File: config.mk
export PLATFORM = asap7
export DESIGN_NAME = boundary_arbiter
export DESIGN_NICKNAME = d
export VERILOG_FILES = /design/src/rtl/boundary_arbiter.sv
export SDC_FILE = /design/constraint.sdc
export NUM_CORES = 1
export LEC_CHECK = 0
export ABC_AREA = 1
export BUFFER_PORTS_ARGS = -buffer_cell BUFx2_ASAP7_75t_R
export CAP_MARGIN = 0
export CORE_ASPECT_RATIO = 1.1
export CORE_UTILIZATION = 39
export CORNER = TC
export CTS_CLUSTER_DIAMETER = 8
export DETAILED_ROUTE_END_ITERATION = 7
export GPL_ROUTABILITY_DRIVEN = 0
export PLACE_DENSITY = 0.62
export SYNTH_ARGS = -nofsm -noshare
export SYNTH_HDL_FRONTEND = slang
export SYNTH_SLANG_ARGS = --single-unit
File: constraint.sdc
# times in ps, capacitances in fF
create_clock -name clk -period 307 [get_ports clk]
set_input_delay 76.75 -clock clk [delete_from_list [all_inputs] [get_ports clk]]
set_output_delay 76.75 -clock clk [all_outputs]
set_load 1 [all_outputs]
File: src/rtl/boundary_arbiter.sv
// rtl/boundary_arbiter.sv - two-requester arbiter feeding a clock-boundary flit FIFO
//
// Purpose: arbitrates between two flit requesters (round-robin, or fixed
// priority to requester 0 when BOUNDARY_ARB_FIXED_PRIO_EN is defined) and
// buffers accepted flits in a DEPTH-entry FIFO whose head drives the
// clock-boundary port.
//
// Ports:
//   clk        single clock, rising edge
//   rst        asynchronous active-low reset
//   req0_flit  requester 0 flit, bit WIDTH-1 is the request/valid bit
//   req0_ack   requester 0 flit accepted this cycle
//   req1_flit  requester 1 flit, bit WIDTH-1 is the request/valid bit
//   req1_ack   requester 1 flit accepted this cycle
//   bnd_flit   head-of-FIFO flit, all-zero when the FIFO is empty
//   bnd_ready  boundary port consumes bnd_flit this cycle
//   occupancy  current FIFO entry count
//
// Configuration macro: BOUNDARY_ARB_FIXED_PRIO_EN (requester 0 always wins).

module boundary_arbiter #(
    parameter int WIDTH = 144,
    parameter int DEPTH = 4
) (
    input  logic                     clk,
    input  logic                     rst,
    input  logic [WIDTH-1:0]         req0_flit,
    output logic                     req0_ack,
    input  logic [WIDTH-1:0]         req1_flit,
    output logic                     req1_ack,
    output logic [WIDTH-1:0]         bnd_flit,
    input  logic                     bnd_ready,
    output logic [$clog2(DEPTH):0]   occupancy
);

    localparam int AW = $clog2(DEPTH);

    logic [WIDTH-1:0] mem [DEPTH];
    logic [AW-1:0]    rd_ptr;
    logic [AW-1:0]    wr_ptr;
    logic [AW:0]      count;
    logic             last_grant;

    logic             full;
    logic             empty;
    logic             v0;
    logic             v1;
    logic             push;
    logic             pop;
    logic [WIDTH-1:0] push_flit;

    assign full  = (count == (AW+1)'(DEPTH));
    assign empty = (count == '0);
    assign v0    = req0_flit[WIDTH-1];
    assign v1    = req1_flit[WIDTH-1];

    // Acks are gated by rst so nothing is accepted while reset is held.
    // A full FIFO refuses acks even when a pop frees an entry this cycle.
    always_comb begin
        req0_ack = 1'b0;
        req1_ack = 1'b0;
        if (rst && !full) begin
            if (v0 && v1) begin
`ifdef BOUNDARY_ARB_FIXED_PRIO_EN
                req0_ack = 1'b1;
`else
                if (last_grant) begin
                    req0_ack = 1'b1;
                end else begin
                    req1_ack = 1'b1;
                end
`endif
            end else if (v0) begin
                req0_ack = 1'b1;
            end else if (v1) begin
                req1_ack = 1'b1;
            end
        end
    end

    assign push      = req0_ack | req1_ack;
    assign pop       = rst && !empty && bnd_ready;
    assign push_flit = req1_ack ? req1_flit : req0_flit;

    always_ff @(posedge clk or negedge rst) begin
        if (!rst) begin
            rd_ptr     <= '0;
            wr_ptr     <= '0;
            count      <= '0;
            last_grant <= 1'b1;
        end else begin
            if (push) begin
                wr_ptr     <= wr_ptr + 1'b1;
                last_grant <= req1_ack;
            end
            if (pop) begin
                rd_ptr <= rd_ptr + 1'b1;
            end
            case ({push, pop})
                2'b10:   count <= count + 1'b1;
                2'b01:   count <= count - 1'b1;
                default: count <= count;
            endcase
        end
    end

    // Storage carries no reset; occupancy alone decides what is valid.
    always_ff @(posedge clk) begin
        if (push) begin
            mem[wr_ptr] <= push_flit;
        end
    end

    assign bnd_flit  = (rst && !empty) ? mem[rd_ptr] : '0;
    assign occupancy = count;

endmodule

==> reports/metrics.csv, run 1 <==
metric;value;unit
p_total;13500;uW
slew_viol_final;0;
grt_use_total;10.9;%
syn_inst;3083;
cts_tree;done;
dpl_cell_area;462;um^2
ys_seq_area_share;41.3;%
cap_violations;0;
final_cell_area;488;um^2
maxSlewHeadroom;56.4;%
synthArstFlopShare;1.37;%
yosysTopAreaCell;DFFHQNx1;
skew;9.88;ps
timing.rr.end;mem[0][102]$_DFFE_PP_;
p_leak;0.426;uW
core;1050;um^2
synth_area;414;um^2
drt-pass1-iter-count;4;
cp-startpoint;rd_ptr[1]$_DFFE_PN0P_;
antennaDiodeCount;0;
numClockSinks;584;
yosys-top-cells-area;DFFHQNx1, AOI21x1, AO21x1;
period_needed;430;ps
crit_type;reg2out;
design.portCount;440;
drt-m2-wl;4380;um
p_comb_share;49.6;%
grt_pass1_wl;16400;um
grt_pass1_vias;28000;
top_layer;M5;
cts-buffers-inserted;43;
vias;30100;
finalHoldViolCount;0;
final.fill_count;5140;
wl_m4;965;um
ant_nets;0;
yosysWarningCount;1;
reg2reg_from;occupancy[0]$_DFFE_PN0P_;
worstPathMaxFanout;34;
drt-total-wl;11100;um
rsz0062_at_grt;true;
cts.clk_slew.worst_paths;16;ps
syn_avg_cell_area;0.134;um^2
cts-root-buf;BUFx8;
failed_checks;setup timing;
synthToLayoutAreaGrowth;18.0;%
drc;0;
dp_slack;-30.9;ps
finalSetupViolCount;713;
p_seq_share;34.3;%
start_util;39.2;%
clockBufferDepth;3;
p_switching;4810;uW
arrival;353;ps
drive_gt1_share;37.9;%
powerDensity;27800;nW/um^2
final_cells;3886;
switching_share;35.5;%
pwr-share-clk;16.1;%
post-dp-hpwl;7840;um
overflow;0;
worst_pin_slew;139;ps
worst-r2r-cell-count;10;
fin_crit_sh;140;%
crit_end;bnd_flit[74];
max_freq;2330;MHz
internal_power;8730;uW
grt_max_degree;74;
startpoint_type;register;
die_area;1190;um^2
std_cell_rows;126;
routedWlPerCell;2.85;um
crit_path_end_kind;output port;
synthMostInstantiatedCell;AO21x1;
status;complete, but fails checks;
fp.dieW;33.0;um
cp.required;230;ps
ys_top_cells_by_count;AO21x1, AOI21x1, DFFHQNx1, AND2x2, BUFx2;
clkLatencyLatePin;97;ps
route.m3.wl;5400;um
dieHeight;36.2;um
setup_slack;-123;ps
ys_types;22;
vdd_drop_max;0.00966;V
synth_top_cell_area_share;40.6;%
drtIter0Drc;432;
layout.nets;3827;
hold_path.class;in2async;
synth_seq_cells;584;
synth_top_flop_cell;DFFHQNx1;
rrSetupSlack;-31;ps
dp_cells;3794;
io_buffer_count;439;
htreeDepth;2;
avgViaCountPerCell;7.75;
==> cell type report <==
type / instances / area (um^2) / area share [%]
well taps: 316 / 9.21 / 1.89
inverters: 18 / 1.59 / 0.326
repair buffers: 683 / 64.4 / 13.2
clock inverters: 25 / 6.04 / 1.24
tie cells: 8 / 0.350 / 0.0717
flip-flops and latches: 584 / 171 / 35.0
multi-input cells: 2198 / 219 / 44.9
clock buffers: 54 / 16.2 / 3.32
==> what timing repair did <==
item | in CTS | in global routing
hold buffers | 1 | 0
endpoints found under the setup margin | 565 | 725
setup buffers | 5 | 4
hold endpoints to repair | 8 | 0
resized for setup | 26 | 31
cloned | 1 | 2
pin swaps | 3 | 20
==> kinds of logic (layout without fill, tap and decap cells) <==
family                    after synthesis  in the layout  share of synthesized area (%)
AOI/OAI and AO/OA                    1586           1586                           39.7
buffers and inverters                 300            780                           5.82
DFF                                   584            584                           41.3
and+or+nand+nor                       607            607                           13.0
xor gates and xnor gates                5              5                          0.194
other                                   1              8                         0.0106
==> per-stage QoR <==
step / utilization [%] / hold slack (ps) / TNS (ps)
6_report: 46.3 / 10.6 / -23791
5_1_grt: 46.3 / 1.10 / -33594
4_1_cts: 46.1 / 1.77 / -22608
3_5_place_dp: 43.8 / 50.0 / -13809
3_3_place_gp: 43.8 / 50.1 / -13596
2_1_floorplan: - / 48.6 / -447
==> power by group through the flow <==
stage	sequential (uW)	combinational [uW]	clock [uW]
after floorplan	4660	5370	0
final	4650	6720	2180
after CTS	4650	6700	2200
after global placement	4730	6570	0
after detailed placement	4740	6610	0
after global routing	4700	7060	2270
==> layout by cell type, fill, tap and decap left out, types with 3 or more instances in the layout <==
master	Yosys	routed
DFFHQNx1	576	576
INVx3	1	4
XOR2x2	5	5
AND2x2	573	562
DFFASRHQNx1	8	8
AND3x1	3	3
BUFx12f	0	16
BUFx6f	30	113
AND2x4	0	11
NAND2x1	13	13
INVx6	0	7
INVx1	12	8
BUFx4f	0	5
TIEHIx1	1	8
BUFx8	0	5
BUFx24	0	7
BUFx16f	0	40
AO21x1	720	720
NAND3x1	5	5
CKINVDCx5p33	0	6
AOI21x1	718	718
BUFx10	0	5
INVx5	0	4
BUFx2	229	424
OAI21x1	148	148
NOR2x1	9	7
BUFx3	23	121
==> critical path: stages (launching register included) <==
cell and delay [ps]:
DFFASRHQNx1 70, BUFx5 40, BUFx10 34, AO21x1 31, AO21x1 24, AOI21x1 15, BUFx2 25
==> state kept, by name, indices dropped and copies added (netlist names) <==
| signal | count |
|---|---|
| occupancy | 3 |
| mem | 576 |
| last_grant | 1 |
| rd_ptr | 2 |
| wr_ptr | 2 |
==> per-layer routing <==
layer  track usage [%]  vias up
M1                   -    11500
M2                26.3    16800
M3                22.3     1517
M4                2.40      329
M5                2.15        0
M6                   0        0
M7                   0        -
==> worst min-delay path by stage <==
stage / start / to / slack (ps) / cells after the start
CTS: req1_flit[13] / mem[3][13]$_DFFE_PP_ / 2 / 3
detailed placement: mem[1][143]$_DFFE_PP_ / mem[1][143]$_DFFE_PP_ / 50 / 1
finish: rst / occupancy[0]$_DFFE_PN0P_ / 11 / 3
floorplan: mem[0][143]$_DFFE_PP_ / mem[0][143]$_DFFE_PP_ / 49 / 1
global route: rst / wr_ptr[1]$_DFFE_PN0P_ / 1 / 3
global placement: mem[2][143]$_DFFE_PP_ / mem[2][143]$_DFFE_PP_ / 50 / 1
Note: power is estimated with default switching activity, not from simulation.
==> run 2: changes to the inputs <==
Settings changed: CAP_MARGIN 0 to 20, SKIP_CTS_REPAIR_TIMING set to 1.
==> run 2 against run 1 <==
Effect of this change:
- maximum frequency grew 0.23%
- via count grew 0.20%
- register-to-register slack lost 2 ps
- critical path depth grew 1
- critical endpoint is now bnd_flit[110]
- combinational power grew 0.6%
- the run still ends with setup timing unresolved
- highest routed layer unchanged
- global-route usage is essentially flat
- largest power group unchanged
==> reports/metrics.csv, run 2 (synthesis gave the netlist of run 1 again) <==
metric;value;unit;change
status;complete, but fails checks;;
failed_checks;setup timing;;
final_cells;3892;;+0.15%
fin_crit_sh;140;%;-0.31 points
dieHeight;36.2;um;unchanged
io_buffer_count;439;;unchanged
start_util;39.2;%;unchanged
drc;0;;unchanged
cts.clk_slew.worst_paths;21;ps;+5 ps
cts-buffers-inserted;43;;unchanged
numClockSinks;584;;unchanged
drt-pass1-iter-count;5;;+1
hold_end;mem[2][30]$_DFFE_PP_;;
mostFrequentLayoutCell;AO21x1;;
pwr-share-clk;16.0;%;about the same
overflow;0;;unchanged
std_cell_rows;126;;unchanged
path_delay_family;buffers and inverters;;
htreeDepth;2;;unchanged
hold_path.class;in2reg;;
hp-start;req1_flit[30];;
p_leak;0.427;uW;+0.41%
antennaDiodeCount;0;;unchanged
maxSlewHeadroom;56.1;%;-0.36 points
skew;9.87;ps;-0.00863 ps
p_seq_share;34.2;%;about the same
cts_tree;done;;
post-dp-hpwl;7840;um;unchanged
internal_power;8760;uW;+0.33%
finalHoldViolCount;0;;unchanged
core;1050;um^2;unchanged
grt_pass1_wl;16400;um;-0.27%
synthToLayoutAreaGrowth;18.3;%;
vdd_drop_max;0.00967;V;+0.11%
arrival;352;ps;about the same
worst-path-stages;7;;+1
min_delay_path_depth;3;;
avgViaCountPerCell;7.76;;about the same
drt-total-wl;11200;um;+1.1%
cap_violations;0;;unchanged
m2_usage;26.2;%;-0.099 points
drive_gt1_share;38.0;%;+0.076 points
use_m3;22.2;%;-0.098 points
cp.required;230;ps;about the same
routedWlPerCell;2.88;um;+0.97%
dp_cells;3794;;unchanged
grt_pass1_vias;27900;;-0.14%
slowest_delay;72;ps;about the same
period_needed;429;ps;-0.965 ps
grt_busiest_layer;M2;;
vias;30200;;+0.20%
worstPathMaxFanout;17;;-50%
worst_pin_slew;141;ps;+1.15 ps
max_freq;2330;MHz;+0.23%
setup_slack;-122;ps;+0.965 ps
crit_path_end_kind;output port;;
worst-r2r-cell-count;9;;-1
startpoint_type;register;;
grt_max_degree;74;;unchanged
powerDensity;27800;nW/um^2;+0.15%
slew_viol_final;0;;unchanged
cp_cell_sequence;BUFx6f > INVx11 > BUFx6f > AO21x1 > AO21x1 > AOI21x1 > BUFx2;;
grt_use_total;10.9;%;-0.044 points
rsz0062_at_grt;true;;
design.portCount;440;;unchanged
path_buf_inv;4;;+1
clockBufferDepth;3;;unchanged
use_m4;2.40;%;+0.0065 points
cts-root-buf;BUFx8;;
clkLatencyLatePin;98;ps;about the same
fp.dieW;33.0;um;unchanged
p_switching;4830;uW;+0.40%
ant_nets;0;;unchanged
layout.nets;3833;;+0.16%
timing.rr.end;mem[3][120]$_DFFE_PP_;;
rrSetupSlack;-33;ps;-2 ps
setup-tns-final;-25117;ps;-1326 ps
switching_share;35.5;%;about the same
p_comb_share;49.8;%;+0.2 points
crit_type;reg2out;;
die_area;1190;um^2;unchanged
drtIter0Drc;389;;-10%
top_register;mem;;
slowest_stage;DFFASRHQNx1;;
final_cell_mix;AO21x1, AOI21x1, DFFHQNx1;;
reg2reg_from;occupancy[0]$_DFFE_PN0P_;;
largest_register_ffs;576;;unchanged
finalSetupViolCount;685;;-3.9%
-- run 2: worst max path at each step --
stage | from | slack [ps] | end
after floorplan | occupancy[0]$_DFFE_PN0P_ | -2 | bnd_flit[100]
after global placement | req0_flit[143] | -30 | mem[2][129]$_DFFE_PP_
after detailed placement | req0_flit[143] | -31 | mem[2][116]$_DFFE_PP_
after CTS | occupancy[2]$_DFFE_PN0P_ | -139 | bnd_flit[73]
after global routing | rd_ptr[1]$_DFFE_PN0P_ | -145 | bnd_flit[9]
final | rd_ptr[1]$_DFFE_PN0P_ | -122 | bnd_flit[110]
-- run 2: worst min-delay path: stages --
cell and delay, ps:
BUFx2 16, OAI21x1 24, AOI21x1 11
-- run 2: area by class of cell --
cell class / count / area, um^2
Clock buffer: 54 / 16.2
Clock inverter: 25 / 6.04
Fill cell: 5131 / 565
Inverter: 18 / 1.34
Multi-Input combinational cell: 2198 / 219
Sequential cell: 584 / 171
Tap cell: 316 / 9.21
Tie cell: 8 / 0.350
Timing Repair Buffer: 688 / 65.6
Timing Repair inverter: 1 / 0.146
-- run 2: power by group through the flow --
stage	logic (uW)	clock network [uW]	registers, uW
after floorplan	5370	0	4660
after global placement	6570	0	4730
after detailed placement	6610	0	4740
after CTS	6620	2200	4650
after global routing	7110	2270	4710
final	6760	2180	4650
-- run 2: stage by stage --
stage | utilization [%] | cell area [um^2] | hold slack (ps) | setup WS [ps] | power, uW
2_1_floorplan | - | 419 | 48.6 | -2.08 | 10000
3_3_place_gp | 43.8 | 462 | 50.1 | -30.2 | 11300
3_5_place_dp | 43.8 | 462 | 50.0 | -30.9 | 11300
4_1_cts | 45.9 | 484 | -12.7 | -139 | 13500
5_1_grt | 46.4 | 489 | 2.78 | -145 | 14100
6_report | 46.4 | 489 | 9.73 | -122 | 13600
-- run 2: metal layers --
layer	share of wire [%]	routed length, um
M4	8.7	980
M2	40	4440
M6	0	0
M7	0	0
M5	3.0	335
M3	49	5460
==> run 3: changes to the inputs <==
==> constraint.sdc (replaced) <==
# times in ps, capacitances in fF
create_clock -name clk -period 307 [get_ports clk]
set_input_delay 61.4 -clock clk [delete_from_list [all_inputs] [get_ports clk]]
set_output_delay 61.4 -clock clk [all_outputs]
set_load 1 [all_outputs]
==> run 3 against run 2 <==
Effect of this change:
- the flow still finishes with violations (setup timing)
- non-clock buffer count grew 242
- hold slack got worse by 5.5 ps
- clock-buffer cell count down 5
- critical path depth fell by 1
- flip-flop and latch count did not move
- core utilization is 1.5 points higher
- cell count increased by 6.2%
==> reports/metrics.csv, run 3 (synthesis gave the netlist of run 1 again) <==
metric;value;unit;change
hp-start;req0_flit[96];;
final.fill_count;5080;;-0.99%
antennaDiodeCount;0;;unchanged
avgViaCountPerCell;7.54;;-2.8%
cp_cell_sequence;BUFx3 > BUFx16f > AO21x1 > AO21x1 > AOI21x1 > BUFx2;;
clockBufferDepth;3;;unchanged
finalHoldViolCount;0;;unchanged
htreeDepth;2;;unchanged
largest_register_ffs;576;;unchanged
maxSlewHeadroom;62.1;%;+6.0 points
cts_tree;done;;
final_cell_mix;AO21x1, AOI21x1, BUFx2;;
routedWlPerCell;2.63;um;-8.6%
slowest_delay;66;ps;-5 ps
crit_type;reg2out;;
overflow;0;;unchanged
post-dp-hpwl;7480;um;-4.6%
rsz0062_at_grt;true;;
grt_use_total;10.4;%;-0.49 points
layout.nets;4073;;+6.3%
grt_max_degree;59;;-20%
drive_gt1_share;41.9;%;+3.8 points
drt-total-wl;10900;um;-3.0%
die_area;1190;um^2;unchanged
synthToLayoutAreaGrowth;22.2;%;
setup_slack;-114;ps;+7.36 ps
std_cell_rows;126;;unchanged
slowest_stage;DFFASRHQNx1;;
grt_pass1_vias;27800;;-0.64%
start_util;39.2;%;unchanged
cap_violations;0;;unchanged
failed_checks;setup timing;;
worst_pin_slew;121;ps;-19.2 ps
rrSetupSlack;-41;ps;-8 ps
fp.dieW;33.0;um;unchanged
hold_path.class;in2reg;;
core;1050;um^2;unchanged
crit_path_frequent_cell;AO21x1;;
drc;0;;unchanged
cts-root-buf;BUFx8;;
mostFrequentLayoutCell;AO21x1;;
cts.clk_slew.worst_paths;18;ps;-3 ps
top_register;mem;;
reg2reg_from;occupancy[0]$_DFFE_PN0P_;;
clkLatencyLatePin;101;ps;+3 ps
cp.required;246;ps;+15 ps
status;complete, but fails checks;;
worstPathMaxFanout;58;;+41
timing.rr.end;mem[3][137]$_DFFE_PP_;;
max_freq;2370;MHz;+1.7%
hold_end;mem[2][96]$_DFFE_PP_;;
path_delay_family;compound AO/OA/AOI/OAI gates;;
worst-r2r-cell-count;9;;unchanged
grt_pass1_wl;15800;um;-3.7%
finalSetupViolCount;712;;+3.9%
whs;4.25;ps;-5.47 ps
io_buffer_count;439;;unchanged
numClockSinks;584;;unchanged
cts-buffers-inserted;42;;-2.3%
vias;31200;;+3.2%
fin_crit_sh;137;%;-2.4 points
vdd_drop_max;0.00710;V;-27%
p_leak;0.439;uW;+2.7%
worst-path-stages;6;;-1
path_buf_inv;3;;-1
crit_path_end_kind;output port;;
skew;10.0;ps;+0.147 ps
drt-pass1-iter-count;4;;-1
ant_nets;0;;unchanged
design.portCount;440;;unchanged
min_delay_path_depth;4;;+1
powerDensity;26800;nW/um^2;-3.6%
dieHeight;36.2;um;unchanged
period_needed;421;ps;-7.36 ps
drtIter0Drc;418;;+7.5%
arrival;360;ps;+8 ps
slew_viol_final;0;;unchanged
post-route-util;47.9;%;+1.5 points
startpoint_type;register;;
==> run 3: area by class of cell <==
class | count | area [um^2] | area share (%)
clock buffers | 49 | 13.8 | 2.73
clock inverters | 29 | 6.74 | 1.33
inverters | 18 | 1.27 | 0.251
multi-input cells | 2198 | 219 | 43.3
flip-flops and latches | 584 | 171 | 33.8
well taps | 316 | 9.21 | 1.82
tie cells | 8 | 0.350 | 0.0693
repair buffers | 930 | 84.2 | 16.7
==> run 3: how the worst max path moves through the flow <==
| stage | from | end |
|---|---|---|
| after floorplan | occupancy[0]$_DFFE_PN0P_ | bnd_flit[100] |
| after global placement | occupancy[0]$_DFFE_PN0P_ | mem[2][8]$_DFFE_PP_ |
| after detailed placement | occupancy[0]$_DFFE_PN0P_ | mem[2][33]$_DFFE_PP_ |
| after CTS | rd_ptr[0]$_DFFE_PN0P_ | bnd_flit[2] |
| after global routing | rd_ptr[1]$_DFFE_PN0P_ | bnd_flit[17] |
| final | rd_ptr[0]$_DFFE_PN0P_ | bnd_flit[130] |
==> run 3: worst register-to-register path, delay by kind of cell, from the launching register on <==
family / cells / stage delay [ps]
AND/OR/NAND/NOR: 3 / 104
buffers and inverters: 3 / 95
flip-flops: 1 / 67
AO/OA/AOI/OAI: 3 / 63
==> run 3: layer usage <==
metal,global-route usage (%),vias to the layer above,wire length [um]
M7,0,-,0
M6,0,0,0
M5,2.24,2,359
M4,2.26,342,800
M3,21.3,1504,5410
M2,24.7,17400,4310
M1,-,12000,-
==> run 3: report_power, final <==
group | internal (uW) | switching, uW | total, uW
registers | 4150 | 491 | 4640
clock network | 1030 | 998 | 2030
logic | 3530 | 3340 | 6870
==> run 3: per-stage QoR <==
step                setup slack, ps  std cells  total power, uW  area, um^2  TNS, ps
floorplan                     -1.09       3090             9950         415    -65.6
global placement              -18.5       3800            11300         462    -4369
finish                         -114       4132            13500         505   -27391
detailed placement            -24.3       3800            11400         462    -4955
CTS                            -128       3878            13400         483   -22633
global route                   -125       4132            14000         505   -35724
